===== config.mk =====
export PLATFORM = asap7
export DESIGN_NAME = spi_target_flat
export DESIGN_NICKNAME = d
export VERILOG_FILES = /design/src/rtl/spi_pkg.sv /design/src/rtl/spi_target_if.sv /design/src/rtl/spi_sync.sv /design/src/rtl/spi_target.sv /design/src/flat_wrapper.sv
export SDC_FILE = /design/constraint.sdc
export NUM_CORES = 1
export LEC_CHECK = 0
export ABC_AREA = 1
export ABC_CLOCK_PERIOD_IN_PS = 750
export BUFFER_PORTS_ARGS = -buffer_cell BUFx4_ASAP7_75t_R
export CORE_UTILIZATION = 63
export CORNER = WC
export DETAILED_ROUTE_END_ITERATION = 12
export HOLD_SLACK_MARGIN = 12.0
export PLACE_DENSITY = 0.86
export SLEW_MARGIN = 20
export SYNTH_ARGS = -nofsm -noshare
export SYNTH_HDL_FRONTEND = slang
export SYNTH_SLANG_ARGS = --single-unit

===== constraint.sdc =====
# times in ps, capacitances in fF
create_clock -name clk -period 750 [get_ports clk]
set_clock_uncertainty 15 [all_clocks]
set_input_delay 150 -clock clk [delete_from_list [all_inputs] [get_ports clk]]
set_output_delay 150 -clock clk [all_outputs]
set_load 5 [all_outputs]

===== src/rtl/spi_pkg.sv =====
// Shared definitions for the SPI target: byte width, default idle byte and
// the target FSM state encoding.
package spi_pkg;

  localparam int unsigned SPI_BYTE_W = 8;
  localparam int unsigned SPI_CNT_W  = $clog2(SPI_BYTE_W);

  // Shifted out on miso whenever no TX byte is queued at a byte boundary.
  localparam logic [SPI_BYTE_W-1:0] SPI_IDLE_BYTE = 8'hFF;

  typedef enum logic [0:0] {
    SPI_T_IDLE  = 1'b0,
    SPI_T_SHIFT = 1'b1
  } spi_t_state_e;

endpackage


===== src/rtl/spi_target_if.sv =====
// Pin and byte-bus bundle of the SPI target.
//   SPI pins : sclk, cs_n, mosi (to target), miso, miso_oe (from target)
//   Byte bus : bus_in, cmd_write, cmd_read (to target);
//              bus_out, busy_write, data_avail, overrun, underrun (from target)
// The slave modport is the target's view, the master modport the view of
// whatever drives the pins and the byte bus.
interface spi_target_if;
  import spi_pkg::*;

  logic                  sclk;
  logic                  cs_n;
  logic                  mosi;
  logic                  miso;
  logic                  miso_oe;
  logic [SPI_BYTE_W-1:0] bus_in;
  logic [SPI_BYTE_W-1:0] bus_out;
  logic                  cmd_write;
  logic                  cmd_read;
  logic                  busy_write;
  logic                  data_avail;
  logic                  overrun;
  logic                  underrun;

  modport master (
    output sclk, cs_n, mosi, bus_in, cmd_write, cmd_read,
    input  miso, miso_oe, bus_out, busy_write, data_avail, overrun, underrun
  );

  modport slave (
    input  sclk, cs_n, mosi, bus_in, cmd_write, cmd_read,
    output miso, miso_oe, bus_out, busy_write, data_avail, overrun, underrun
  );

endinterface


===== src/rtl/spi_sync.sv =====
// Input synchronizer with edge detection.
//   clk, reset : system clock, synchronous active-high reset
//   d_i        : asynchronous input
//   s_o        : synchronized level (SYNC_STAGES flops deep)
//   rise_o     : one-cycle pulse on a 0->1 change of s_o
//   fall_o     : one-cycle pulse on a 1->0 change of s_o
// Edges are suppressed until the chain has been refilled after reset, so a
// pin that is already at the non-reset level does not look like an edge.
module spi_sync #(
  parameter int unsigned SYNC_STAGES = 2,  // 2..3
  parameter logic        RESET_VAL   = 1'b0
) (
  input  logic clk,
  input  logic reset,
  input  logic d_i,
  output logic s_o,
  output logic rise_o,
  output logic fall_o
);

  logic [SYNC_STAGES-1:0] chain_q;
  logic                   prev_q;
  logic [SYNC_STAGES:0]   prime_q;
  logic                   primed;

  always_ff @(posedge clk) begin
    if (reset) begin
      chain_q <= {SYNC_STAGES{RESET_VAL}};
      prev_q  <= RESET_VAL;
      prime_q <= '0;
    end else begin
      chain_q <= {chain_q[SYNC_STAGES-2:0], d_i};
      prev_q  <= chain_q[SYNC_STAGES-1];
      prime_q <= {prime_q[SYNC_STAGES-1:0], 1'b1};
    end
  end

  assign primed = prime_q[SYNC_STAGES];
  assign s_o    = chain_q[SYNC_STAGES-1];
  assign rise_o = primed &  s_o & ~prev_q;
  assign fall_o = primed & ~s_o &  prev_q;

endmodule


===== src/rtl/spi_target.sv =====
// SPI mode-0 target. Oversamples sclk/cs_n/mosi on clk, shifts bytes
// MSB-first full-duplex, and exposes a single-byte buffered byte bus.
//   clk, reset : system clock, synchronous active-high reset
//   bus_io     : SPI pins plus cmd_write/cmd_read handshake and status flags
// TX bytes are loaded into the shifter at select and at every byte boundary
// (sclk fall after a completed byte); an empty buffer sends IDLE_BYTE and
// raises underrun. A received byte overwrites an unread one and raises overrun.
module spi_target
  import spi_pkg::*;
#(
  parameter int unsigned           SYNC_STAGES = 2,  // 2..3
  parameter logic [SPI_BYTE_W-1:0] IDLE_BYTE   = SPI_IDLE_BYTE
) (
  input logic         clk,
  input logic         reset,
  spi_target_if.slave bus_io
);

  localparam logic [SPI_CNT_W-1:0] LastBit = SPI_CNT_W'(SPI_BYTE_W - 1);

  logic sclk_s, sclk_rise, sclk_fall;
  logic cs_n_s, cs_rise, cs_fall;
  logic mosi_s, mosi_rise, mosi_fall;

  spi_sync #(.SYNC_STAGES(SYNC_STAGES), .RESET_VAL(1'b0)) u_sync_sclk (
    .clk    (clk),
    .reset  (reset),
    .d_i    (bus_io.sclk),
    .s_o    (sclk_s),
    .rise_o (sclk_rise),
    .fall_o (sclk_fall)
  );

  spi_sync #(.SYNC_STAGES(SYNC_STAGES), .RESET_VAL(1'b1)) u_sync_cs_n (
    .clk    (clk),
    .reset  (reset),
    .d_i    (bus_io.cs_n),
    .s_o    (cs_n_s),
    .rise_o (cs_rise),
    .fall_o (cs_fall)
  );

  spi_sync #(.SYNC_STAGES(SYNC_STAGES), .RESET_VAL(1'b0)) u_sync_mosi (
    .clk    (clk),
    .reset  (reset),
    .d_i    (bus_io.mosi),
    .s_o    (mosi_s),
    .rise_o (mosi_rise),
    .fall_o (mosi_fall)
  );

  spi_t_state_e          state_q, state_d;
  logic [SPI_CNT_W-1:0]  bit_cnt_q, bit_cnt_d;
  logic [SPI_BYTE_W-1:0] rx_shift_q, rx_shift_d;
  logic [SPI_BYTE_W-1:0] tx_shift_q, tx_shift_d;
  logic [SPI_BYTE_W-1:0] tx_buf_q, tx_buf_d;
  logic                  busy_write_q, busy_write_d;
  logic [SPI_BYTE_W-1:0] rx_buf_q, rx_buf_d;
  logic                  data_avail_q, data_avail_d;
  logic                  overrun_q, overrun_d;
  logic                  underrun_q, underrun_d;
  logic [SPI_BYTE_W-1:0] bus_out_q, bus_out_d;

  logic                  tx_load;
  logic                  rx_done;
  logic [SPI_BYTE_W-1:0] rx_byte;
  logic                  write_acc;
  logic                  read_acc;

  // Shift FSM: select/deselect, bit counting and the two shifters.
  always_comb begin
    state_d    = state_q;
    bit_cnt_d  = bit_cnt_q;
    rx_shift_d = rx_shift_q;
    tx_shift_d = tx_shift_q;
    tx_load    = 1'b0;
    rx_done    = 1'b0;
    rx_byte    = {rx_shift_q[SPI_BYTE_W-2:0], mosi_s};

    case (state_q)
      SPI_T_IDLE: begin
        if (cs_fall) begin
          state_d   = SPI_T_SHIFT;
          bit_cnt_d = '0;
          tx_load   = 1'b1;
        end
      end
      SPI_T_SHIFT: begin
        if (cs_rise) begin
          // Deselect wins over any coincident sclk edge; partial bytes vanish.
          state_d    = SPI_T_IDLE;
          bit_cnt_d  = '0;
          rx_shift_d = '0;
          tx_shift_d = IDLE_BYTE;
        end else begin
          if (sclk_rise) begin
            rx_shift_d = rx_byte;
            bit_cnt_d  = bit_cnt_q + 1'b1;
            rx_done    = (bit_cnt_q == LastBit);
          end
          if (sclk_fall) begin
            if (bit_cnt_q == '0) begin
              tx_load = 1'b1;
            end else begin
              tx_shift_d = {tx_shift_q[SPI_BYTE_W-2:0], 1'b0};
            end
          end
        end
      end
      default: state_d = SPI_T_IDLE;
    endcase

    // The load sees the buffer as it was before any same-cycle write.
    if (tx_load) begin
      tx_shift_d = busy_write_q ? tx_buf_q : IDLE_BYTE;
    end
  end

  // Byte-bus buffers and sticky flags.
  always_comb begin
    write_acc    = bus_io.cmd_write & ~busy_write_q;
    read_acc     = bus_io.cmd_read & data_avail_q;

    tx_buf_d     = write_acc ? bus_io.bus_in : tx_buf_q;
    busy_write_d = busy_write_q;
    if (tx_load)   busy_write_d = 1'b0;
    if (write_acc) busy_write_d = 1'b1;

    underrun_d = underrun_q;
    if (read_acc)               underrun_d = 1'b0;
    if (tx_load & ~busy_write_q) underrun_d = 1'b1;

    rx_buf_d     = rx_done ? rx_byte : rx_buf_q;
    data_avail_d = data_avail_q;
    if (read_acc) data_avail_d = 1'b0;
    if (rx_done)  data_avail_d = 1'b1;

    // A read in the completion cycle consumes the old byte, so no loss.
    overrun_d = overrun_q;
    if (read_acc) begin
      overrun_d = 1'b0;
    end else if (rx_done & data_avail_q) begin
      overrun_d = 1'b1;
    end

    bus_out_d = read_acc ? rx_buf_q : '0;
  end

  always_ff @(posedge clk) begin
    if (reset) begin
      state_q      <= SPI_T_IDLE;
      bit_cnt_q    <= '0;
      rx_shift_q   <= '0;
      tx_shift_q   <= IDLE_BYTE;
      tx_buf_q     <= '0;
      busy_write_q <= 1'b0;
      rx_buf_q     <= '0;
      data_avail_q <= 1'b0;
      overrun_q    <= 1'b0;
      underrun_q   <= 1'b0;
      bus_out_q    <= '0;
    end else begin
      state_q      <= state_d;
      bit_cnt_q    <= bit_cnt_d;
      rx_shift_q   <= rx_shift_d;
      tx_shift_q   <= tx_shift_d;
      tx_buf_q     <= tx_buf_d;
      busy_write_q <= busy_write_d;
      rx_buf_q     <= rx_buf_d;
      data_avail_q <= data_avail_d;
      overrun_q    <= overrun_d;
      underrun_q   <= underrun_d;
      bus_out_q    <= bus_out_d;
    end
  end

  assign bus_io.miso       = (state_q == SPI_T_SHIFT) ? tx_shift_q[SPI_BYTE_W-1] : 1'b1;
  assign bus_io.miso_oe    = ~cs_n_s;
  assign bus_io.bus_out    = bus_out_q;
  assign bus_io.busy_write = busy_write_q;
  assign bus_io.data_avail = data_avail_q;
  assign bus_io.overrun    = overrun_q;
  assign bus_io.underrun   = underrun_q;

  // Only edges of sclk and only the level of mosi are needed.
  logic unused_sync;
  assign unused_sync = ^{sclk_s, mosi_rise, mosi_fall, rx_shift_q[SPI_BYTE_W-1]};

endmodule


===== src/flat_wrapper.sv =====
// flat-port wrapper written by rule: the top's interface ports become plain ports
module spi_target_flat import spi_pkg::*;
#(
  parameter int unsigned           SYNC_STAGES = 2,         
  parameter logic [SPI_BYTE_W-1:0] IDLE_BYTE   = SPI_IDLE_BYTE
)
  (clk, reset, bus_io_sclk, bus_io_cs_n, bus_io_mosi, bus_io_bus_in, bus_io_cmd_write, bus_io_cmd_read, bus_io_miso, bus_io_miso_oe, bus_io_bus_out, bus_io_busy_write, bus_io_data_avail, bus_io_overrun, bus_io_underrun);
  spi_target_if bus_io_i ();
  input logic clk;
  input logic reset;
  input wire logic [$bits(bus_io_i.sclk)-1:0] bus_io_sclk;
  input wire logic [$bits(bus_io_i.cs_n)-1:0] bus_io_cs_n;
  input wire logic [$bits(bus_io_i.mosi)-1:0] bus_io_mosi;
  input wire logic [$bits(bus_io_i.bus_in)-1:0] bus_io_bus_in;
  input wire logic [$bits(bus_io_i.cmd_write)-1:0] bus_io_cmd_write;
  input wire logic [$bits(bus_io_i.cmd_read)-1:0] bus_io_cmd_read;
  output wire logic [$bits(bus_io_i.miso)-1:0] bus_io_miso;
  output wire logic [$bits(bus_io_i.miso_oe)-1:0] bus_io_miso_oe;
  output wire logic [$bits(bus_io_i.bus_out)-1:0] bus_io_bus_out;
  output wire logic [$bits(bus_io_i.busy_write)-1:0] bus_io_busy_write;
  output wire logic [$bits(bus_io_i.data_avail)-1:0] bus_io_data_avail;
  output wire logic [$bits(bus_io_i.overrun)-1:0] bus_io_overrun;
  output wire logic [$bits(bus_io_i.underrun)-1:0] bus_io_underrun;
  assign bus_io_i.sclk = bus_io_sclk;
  assign bus_io_i.cs_n = bus_io_cs_n;
  assign bus_io_i.mosi = bus_io_mosi;
  assign bus_io_i.bus_in = bus_io_bus_in;
  assign bus_io_i.cmd_write = bus_io_cmd_write;
  assign bus_io_i.cmd_read = bus_io_cmd_read;
  assign bus_io_miso = bus_io_i.miso;
  assign bus_io_miso_oe = bus_io_i.miso_oe;
  assign bus_io_bus_out = bus_io_i.bus_out;
  assign bus_io_busy_write = bus_io_i.busy_write;
  assign bus_io_data_avail = bus_io_i.data_avail;
  assign bus_io_overrun = bus_io_i.overrun;
  assign bus_io_underrun = bus_io_i.underrun;
  spi_target #(.SYNC_STAGES(SYNC_STAGES), .IDLE_BYTE(IDLE_BYTE)) u_core (.clk(clk), .reset(reset), .bus_io(bus_io_i));
endmodule

==> results.txt, run 1 <==
* Pin count of the biggest net entering global routing: 37
- Critical path required time: 585 ps
- Residual DRC count: 0
- Hold-fix buffer count after cts: 0
- In this run the worst hold path is classified as reg -> reg.
- For this run, the number of Yosys warnings is 1.
- Total power consumption of the routed design: 0.152 mW
- Count of clock tree sinks: 58
- In this run the post-CTS setup repair buffer count came out at 0.
* Final layout net count: 334
- Counting every net in the synthesized netlist gives 315.
- Aggregate negative setup slack: 0 ps
- The final layout contains routed wiring with a total length of 507 um.
* Via-per-instance ratio: 5.92
- Max-cap violations: 0
- After detailed routing, the average wire length per cell comes to 1.33 um.
* Rel. slew slack: 0.309
- Overall via count from detail_route: 2,248
- Maximum level of the CTS H-tree: 3
- Detailed placement HPWL: 368 um
- The core region is 58.4 um2.
* Highest attainable clock frequency: 1990 MHz
- M3 Wirelength: 238 um
- Cell with the largest stage delay on the worst path: DFFHQNx1_ASAP7_75t_R
- TritonCTS built the clock tree.
- Along the worst path, the maximum fanout reaches 11.
* Routability congestion estimate from global placement: 0.508
- Count of distinct cell types in the synthesized netlist: 21
- Share of post-route cells with drive strength above 1: 0.265
- P&R area growth vs syn: 13.5%
- The largest single stage delay on the critical path is 92 ps.
- Share of the yosys chip area belonging to registers: 0.445
* CP startpoint kind: register
- In this run the remaining antenna-violating nets after routing total 0.
* Routed length on M2: 207 um
- Dividing total power by cell area gives a power density of 3520 nW/um2.
- Setup violations remaining at the end of the flow were counted as 0.
- In the layout the commonest cells are DFFHQNx1_ASAP7_75t_R (58), INVx1_ASAP7_75t_R (47), NAND2x1_ASAP7_75t_R (41).
- Number of top-level design ports: 29
* Width of the die: 9.77 um
- Data arrival time at the worst-slack endpoint: 337 ps
- Mapped Avg Cell Area: 0.127 um2
* Number of buffers inserted during clock tree synthesis: 9
- After clock tree synthesis, the clock-pin slew on the worst setup and hold paths is 47 ps.
- The floorplan step defined a die boundary enclosing 95.4 um2.
* Clock Path Buffers: 2
* Tot GR Track Use: 0.0706
- Via count of the first global-routing pass: 2,150
* Period utilisation layout: 0.669
- For this run, the share of the core covered by cells in the final layout is 0.739.
- The first TritonRoute pass finished after 2 iterations.
- The first routing iteration left 36 violations.
- The synthesized design contains 58 register bits.
- The critical path goes through INVx1 -> BUFx4.
- The first global-routing pass estimated 869 um of wire.
- The cell area that synthesis handed to floorplanning was 38.0 um2.
- The initialized floorplan defines 28 standard-cell rows.
- In this run the clock root is driven by a BUFx2_ASAP7_75t_R.
* Period minus WS final: 502 ps
- Top delay family on crit path: buffers and inverters
* Slew at the pin closest to its max-slew limit: 221 ps
* Peak supply drop: 1.05 mV
* Critical path capture point type: output port
- Count of cells resized by post-cts repair: 0
* Area leader, netlist: DFFHQNx1_ASAP7_75t_R
* Endpoints failing hold: 0
- Category of the critical setup timing path: reg -> out
- The flow ran to the end, and the final reports show no timing, DRC or antenna violations.
- Post-synth top area share: 0.445
- Clock latency on the worst-skew pair, taken at its later pin, is 94 ps.
- Setup repair after global routing missed its margin: no
- Leakage power total: 564 nW
* Number of max-slew violations in the final report: 0
- Measured along the y axis, the die boundary spans 9.77 um.
- Wire length on M4: 41 um
* PortBufs: 28
- Antenna cell count: 0
* Gr ovfl total: 0
* Cells taking the most area after synthesis: DFFHQNx1_ASAP7_75t_R (44%), NAND2x1_ASAP7_75t_R (9.4%), AOI21x1_ASAP7_75t_R (7.7%)
- Combined buffer and inverter count along the critical path: 2
- Counting every instance in the synthesized netlist gives 300.
* Initial core utilization: 0.651
- The library cell used most frequently in the layout, excluding fill and tap cells, is DFFHQNx1_ASAP7_75t_R.
* DR top layer: M5
==> logic make-up (layout without fill, tap and decap cells) <==
kind of cell | after synthesis | count (layout) | synth area share
buffers and inverters | 69 | 93 | 0.0970
AND/OR/NAND/NOR | 106 | 106 | 0.257
flip-flops | 58 | 58 | 0.445
AO/OA/AOI/OAI | 67 | 67 | 0.201
==> cell usage after synthesis <==
cell type,number
AOI22x1_ASAP7_75t_R,8
INVx3_ASAP7_75t_R,1
AND2x2_ASAP7_75t_R,27
AO32x1_ASAP7_75t_R,1
OA21x2_ASAP7_75t_R,1
NOR2x2_ASAP7_75t_R,1
AOI21x1_ASAP7_75t_R,25
NOR2x1_ASAP7_75t_R,25
NOR3x1_ASAP7_75t_R,1
OAI21x1_ASAP7_75t_R,11
DFFHQNx1_ASAP7_75t_R,58
OA211x2_ASAP7_75t_R,8
AND3x1_ASAP7_75t_R,4
BUFx2_ASAP7_75t_R,19
NAND2x1_ASAP7_75t_R,41
NAND3x1_ASAP7_75t_R,4
AO21x1_ASAP7_75t_R,13
NAND2x2_ASAP7_75t_R,1
INVx1_ASAP7_75t_R,47
BUFx3_ASAP7_75t_R,2
OR2x2_ASAP7_75t_R,2
==> path summary, 6_finish.rpt <==
path / start / end / slack (ps) / depth (start not counted)
setup / recovery: u_core.bus_io.busy_write / bus_io_busy_write / 248 / 2
setup reg to reg: u_core.u_sync_sclk.prime_q[2] / u_core.tx_shift_q[2] / 301 / 7
hold reg to reg: u_core.u_sync_cs_n.chain_q[0] / u_core.u_sync_cs_n.chain_q[1] / 47 / 1
hold / removal: u_core.u_sync_cs_n.chain_q[0] / u_core.u_sync_cs_n.chain_q[1] / 47 / 1
==> worst register-to-register path, stage by stage (launching register included) <==
cell,delay (ps)
DFFHQNx1_ASAP7_75t_R,111
NOR2x1_ASAP7_75t_R,38
AOI21x1_ASAP7_75t_R,57
INVx3_ASAP7_75t_R,29
OAI21x1_ASAP7_75t_R,80
NOR2x2_ASAP7_75t_R,69
AOI21x1_ASAP7_75t_R,32
NAND2x1_ASAP7_75t_R,19
==> per-layer routing <==
metal | GRT usage | vias to the layer above
M1 | - | 966
M2 | 0.150 | 1161
M3 | 0.134 | 96
M4 | 0.0308 | 25
M5 | 0.0321 | 0
M6 | 0 | 0
M7 | 0 | -
==> power breakdown <==
| group | switching [mW] | internal [mW] | total [mW] |
|---|---|---|---|
| Combinational | 0.00523 | 0.00501 | 0.0106 |
| Clock | 0.0280 | 0.0382 | 0.0663 |
| Sequential | 0.00122 | 0.0733 | 0.0747 |
==> per-stage QoR <==
step / hold slack (ps) / setup slack [ps] / cells / cell area (um2)
2_1_floorplan: 52.4 / 303 / 300 / 38.0
3_3_place_gp: 53.4 / 312 / 364 / 41.0
3_5_place_dp: 54.3 / 308 / 364 / 41.0
4_1_cts: 47.5 / 246 / 380 / 43.1
5_1_grt: 49.6 / 230 / 380 / 43.1
6_report: 47.3 / 248 / 380 / 43.1
==> registers in the layout, summed over array words and instances, names as in the netlist, 2 cells and up <==
signal	cells
u_core.u_sync_sclk.chain_q	2
u_core.tx_buf_q	8
u_core.rx_buf_q	8
u_core.u_sync_mosi.chain_q	2
u_core.rx_shift_q	7
u_core.bus_io.bus_out	8
u_core.u_sync_cs_n.chain_q	2
u_core.tx_shift_q	8
u_core.bit_cnt_q	3
u_core.u_sync_cs_n.prime_q	2
==> area by class of cell <==
class | count | area (um2)
Timing Repair Buffer | 29 | 2.93
Sequential cell | 58 | 16.9
Clock buffer | 13 | 1.85
Clock inverter | 3 | 0.262
Multi-Input combinational cell | 173 | 17.4
Tap cell | 56 | 1.63
Fill cell | 298 | 15.3
Inverter | 48 | 2.13
No activity file was read; power rests on OpenSTA's default activity.
==> run 2: changes to the inputs <==
Settings changed: ABC_AREA 1 to 0, ABC_CLOCK_PERIOD_IN_PS 750 to 465, CORE_UTILIZATION 63 to 58, PLACE_DENSITY 0.86 to 0.8.
Clock period 750 ps to 465 ps, I/O delays scaled along.
==> run 2 against run 1 <==
Net effect:
- global-route usage rose by 0.22 points
- utilization decreased by 8.5 points
- count of clock-buffer cells in the layout stayed put
- sequential cell count stayed put
- clock power increased by 13%
- sequential share of layout area increased by 2.4 points
- critical path depth rose by 2
- critical endpoint is now bus_io_miso
- power rose by 39%
- die area grew 4.3%
- first-iteration DRC count fell by 5.6%
- cell count down 6.6%
- wire length increased by 6.5%
==> results.txt, run 2 <==
- The area of the die came to 99.5 um2 (+4.3%).
- TritonCTS clock tree: done
* Width of the die: 9.98 um (+2.1%)
- The total count of hold-check failures in the final report is 0 (unchanged).
- Die Span Y: 9.98 um (+2.1%)
- Clock network latency to the later pin of the worst-skew pair: 92 ps (-2 ps)
- Cells taking the most area after synthesis: DFFHQNx1_ASAP7_75t_R (46%), NAND2x1_ASAP7_75t_R (6.9%), OA211x2_ASAP7_75t_R (5.4%)
- Period utilisation layout: 0.958
* Worst-path cell chain: INVx1 -> BUFx2 -> NAND2x1 -> BUFx4
- FILL cells: 341 (+14%)
* Library cell used as clock root buffer: BUFx2_ASAP7_75t_R
- Compared with the post-synthesis result, the final layout area differs by 10.2%.
- Overall via count from detail_route: 2,266 (+0.80%)
- Among all cell types in the netlist, the one instantiated most often is DFFHQNx1_ASAP7_75t_R.
- Final core utilization: 0.654 (-0.0848)
- Source of the worst register-to-register timing path: u_core.state_q
- Wire length on M4: 54 um (+32%)
- The starting DRC count in detailed routing came to 34 (-5.6%).
- Mapped Avg Cell Area: 0.134 um2 (+5.5%)
* Number of buffers inserted during clock tree synthesis: 9 (unchanged)
- Data arrival time at the worst-slack endpoint: 338 ps (about the same)
* Peak supply drop: 1.44 mV (+37%)
* Mapped Nets: 291 (-7.6%)
- Initial core utilization: 0.594 (-0.0574)
* Routed length on M2: 224 um (+8.2%)
- Highest attainable clock frequency: 2240 MHz
* End of the critical path: bus_io_miso
* Reg2reg end: u_core.bit_cnt_q[2]
- The total M3 wirelength after detailed routing came to 234 um (-1.7%).
- The post-detailed-route count of antenna-violating nets is 0 (unchanged).
- Critical path required time: 357 ps (-228 ps)
* Maximum level of the CTS H-tree: 3 (unchanged)
* Clock Path Buffers: 2 (unchanged)
- Final layout net count: 307 (-8.1%)
- Rel. slew slack: 0.350 (+0.0410)
- Hold-fix buffer count after cts: 0 (unchanged)
* Cells on worst reg2reg path: 6 (-1)
* Critical path capture point type: output port
* Routability congestion estimate from global placement: 0.538 (+6.0%)
- Total instance count after detailed placement: 338 (-7.1%)
- The maximum fanout along the worst path was 6 (-5).
* Post-Layout Cell Count: 355 (-6.6%)
* Startpoint of the most critical setup path: u_core.state_q
- The count of boundary I/O pins is 29 (unchanged).
- Leakage power total: 530 nW (-6.1%)
- The number of max-cap violations is 0 (unchanged).
- The sequential cell area fraction in the yosys report was 0.458 (+0.0134).
* Global-route wire length before repair: 916 um (+5.4%)
- The largest individual stage delay along the critical path comes from the cell DFFHQNx1_ASAP7_75t_R.
- The site row count came to 29 (+3.6%).
- Most used DFF post-synth: DFFHQNx1_ASAP7_75t_R
* Worst-case hold slack: 21.4 ps (-25.8 ps)
- Proportion of register bits with asynchronous set or reset after synthesis: 0 (unchanged)
- The remaining routing DRC violations came to 0 (unchanged).
* Tot GR Track Use: 0.0728 (+0.00221)
- Power per standard cell area: 5170 nW/um2 (+47%)
* Total power consumption of the routed design: 0.210 mW (+39%)
- The synthesized cell area is 36.9 um2 (-2.9%).
* Hold path startpoint: bus_io_sclk
* Path type of the worst min-delay path: in -> reg
- The count of synthesis-stage warnings from yosys was 1 (unchanged).
* Aggregate negative setup slack: 0 ps (unchanged)
- Pin count of the biggest net entering global routing: 26 (-30%)
- The clock sink count came to 58 (unchanged).
- Synthesized netlist cell count: 276 (-8.0%)
- Clock transition time at the flip-flop clock pins of the worst setup and hold paths: 46 ps (about the same)
- Final wirelength: 540 um (+6.5%)
* CP startpoint kind: register
* Share of post-route cells with drive strength above 1: 0.327 (+0.0612)
- The number of max-slew violations in the final report is 0 (unchanged).
- R2r setup slk: 39 ps (-262 ps)
* Category of the critical setup timing path: reg -> out
- Result of the run: completed
- The number of storage elements in the synthesis netlist was 58 (unchanged).
* Count of endpoints failing setup in the final report: 0 (unchanged)
* Mean routed wirelength per cell: 1.52 um (+14%)
- The remaining global-route overflow is 0 (unchanged).
* PortBufs: 28 (unchanged)
- DFFHQNx1_ASAP7_75t_R takes more of the synthesized area than any other cell.
* Count of distinct cell types in the synthesized netlist: 28 (+33%)
- The half-perimeter wire length after placement came to 400 um (+8.8%).
* Via count of the first global-routing pass: 2,103 (-2.2%)
- Floorplan Core Area: 62.2 um2 (+6.5%)
- By count the netlist is led by DFFHQNx1_ASAP7_75t_R (58), INVx1_ASAP7_75t_R (38), NAND2x1_ASAP7_75t_R (29).
- Slew at the pin closest to its max-slew limit: 208 ps (-13.1 ps)
* Setup repair after global routing missed its margin: no
- The number of antenna diodes is 0 (unchanged).
- Post-synth top area share: 0.458 (+0.0134)
* Via-per-instance ratio: 6.38 (+7.9%)
- Leading cell types in the layout, fill and taps excluded: DFFHQNx1_ASAP7_75t_R (58), INVx1_ASAP7_75t_R (38), NAND2x1_ASAP7_75t_R (29)
* First drt pass iteration count: 3 (+1)
- The clock period could shrink to 446 ps.
- The delay contributed by the slowest stage of the critical path is 109 ps (+16 ps).
- The library cell used most frequently in the layout, excluding fill and tap cells, is DFFHQNx1_ASAP7_75t_R.
==> run 2: metrics by stage <==
step                worst slack (ps)  cell area [um2]
floorplan                       8.34             36.9
global placement                58.7             39.2
detailed placement              59.0             39.2
CTS                             13.7             40.6
global route                    2.17             40.6
finish                          19.3             40.6
==> run 2: cell type report <==
class / count / area, um2 / share of cell area
multi-input combinational: 151 / 15.6 / 0.384
inverter: 39 / 1.72 / 0.0423
clock inverter: 3 / 0.248 / 0.00610
timing repair buffer: 33 / 3.30 / 0.0811
tap: 58 / 1.69 / 0.0416
clock buffer: 13 / 1.17 / 0.0287
sequential: 58 / 16.9 / 0.416
==> run 2: worst max-delay path: cells and delay by family, from the launching register on <==
| kind | cells | cell delay, ps |
|---|---|---|
| buffers and inverters | 3 | 120 |
| DFF | 1 | 109 |
| and+or+nand+nor | 1 | 18 |
==> run 2: logic make-up (layout without fill, tap and decap cells) <==
logic type,Yosys count,count (layout),share of synthesized area
simple gates,87,87,0.216
buf+inv,67,88,0.119
compound gates,64,64,0.207
flops,58,58,0.458
==> run 2: routing by layer <==
| metal | up-vias | GRT usage | part of all wire |
|---|---|---|---|
| M3 | 112 | 0.124 | 0.43 |
| M1 | 939 | - | - |
| M6 | 0 | 0 | 0 |
| M5 | 0 | 0.0377 | 0.048 |
| M7 | - | 0 | 0 |
| M4 | 32 | 0.0308 | 0.10 |
| M2 | 1183 | 0.168 | 0.41 |
==> run 2: worst min-delay path by stage <==
stage / end / slack [ps] / cells past startpoint
final: u_core.u_sync_sclk.chain_q[0] / 21 / 2
after global routing: u_core.u_sync_sclk.chain_q[0] / 12 / 2
after CTS: u_core.u_sync_sclk.chain_q[0] / 19 / 2
after detailed placement: u_core.u_sync_cs_n.chain_q[1] / 53 / 1
after global placement: u_core.u_sync_cs_n.chain_q[1] / 53 / 1
after floorplan: u_core.u_sync_cs_n.chain_q[1] / 52 / 1
==> run 2: repair_timing <==
item / CTS / global route
resized for setup: 0 / 0
setup endpoints to repair: 0 / 1
setup buffers: 0 / 1
==> run 2: power breakdown <==
group | internal [mW] | switching, mW
clock network | 0.0324 | 0.0423
registers | 0.118 | 0.00245
logic | 0.00717 | 0.00699
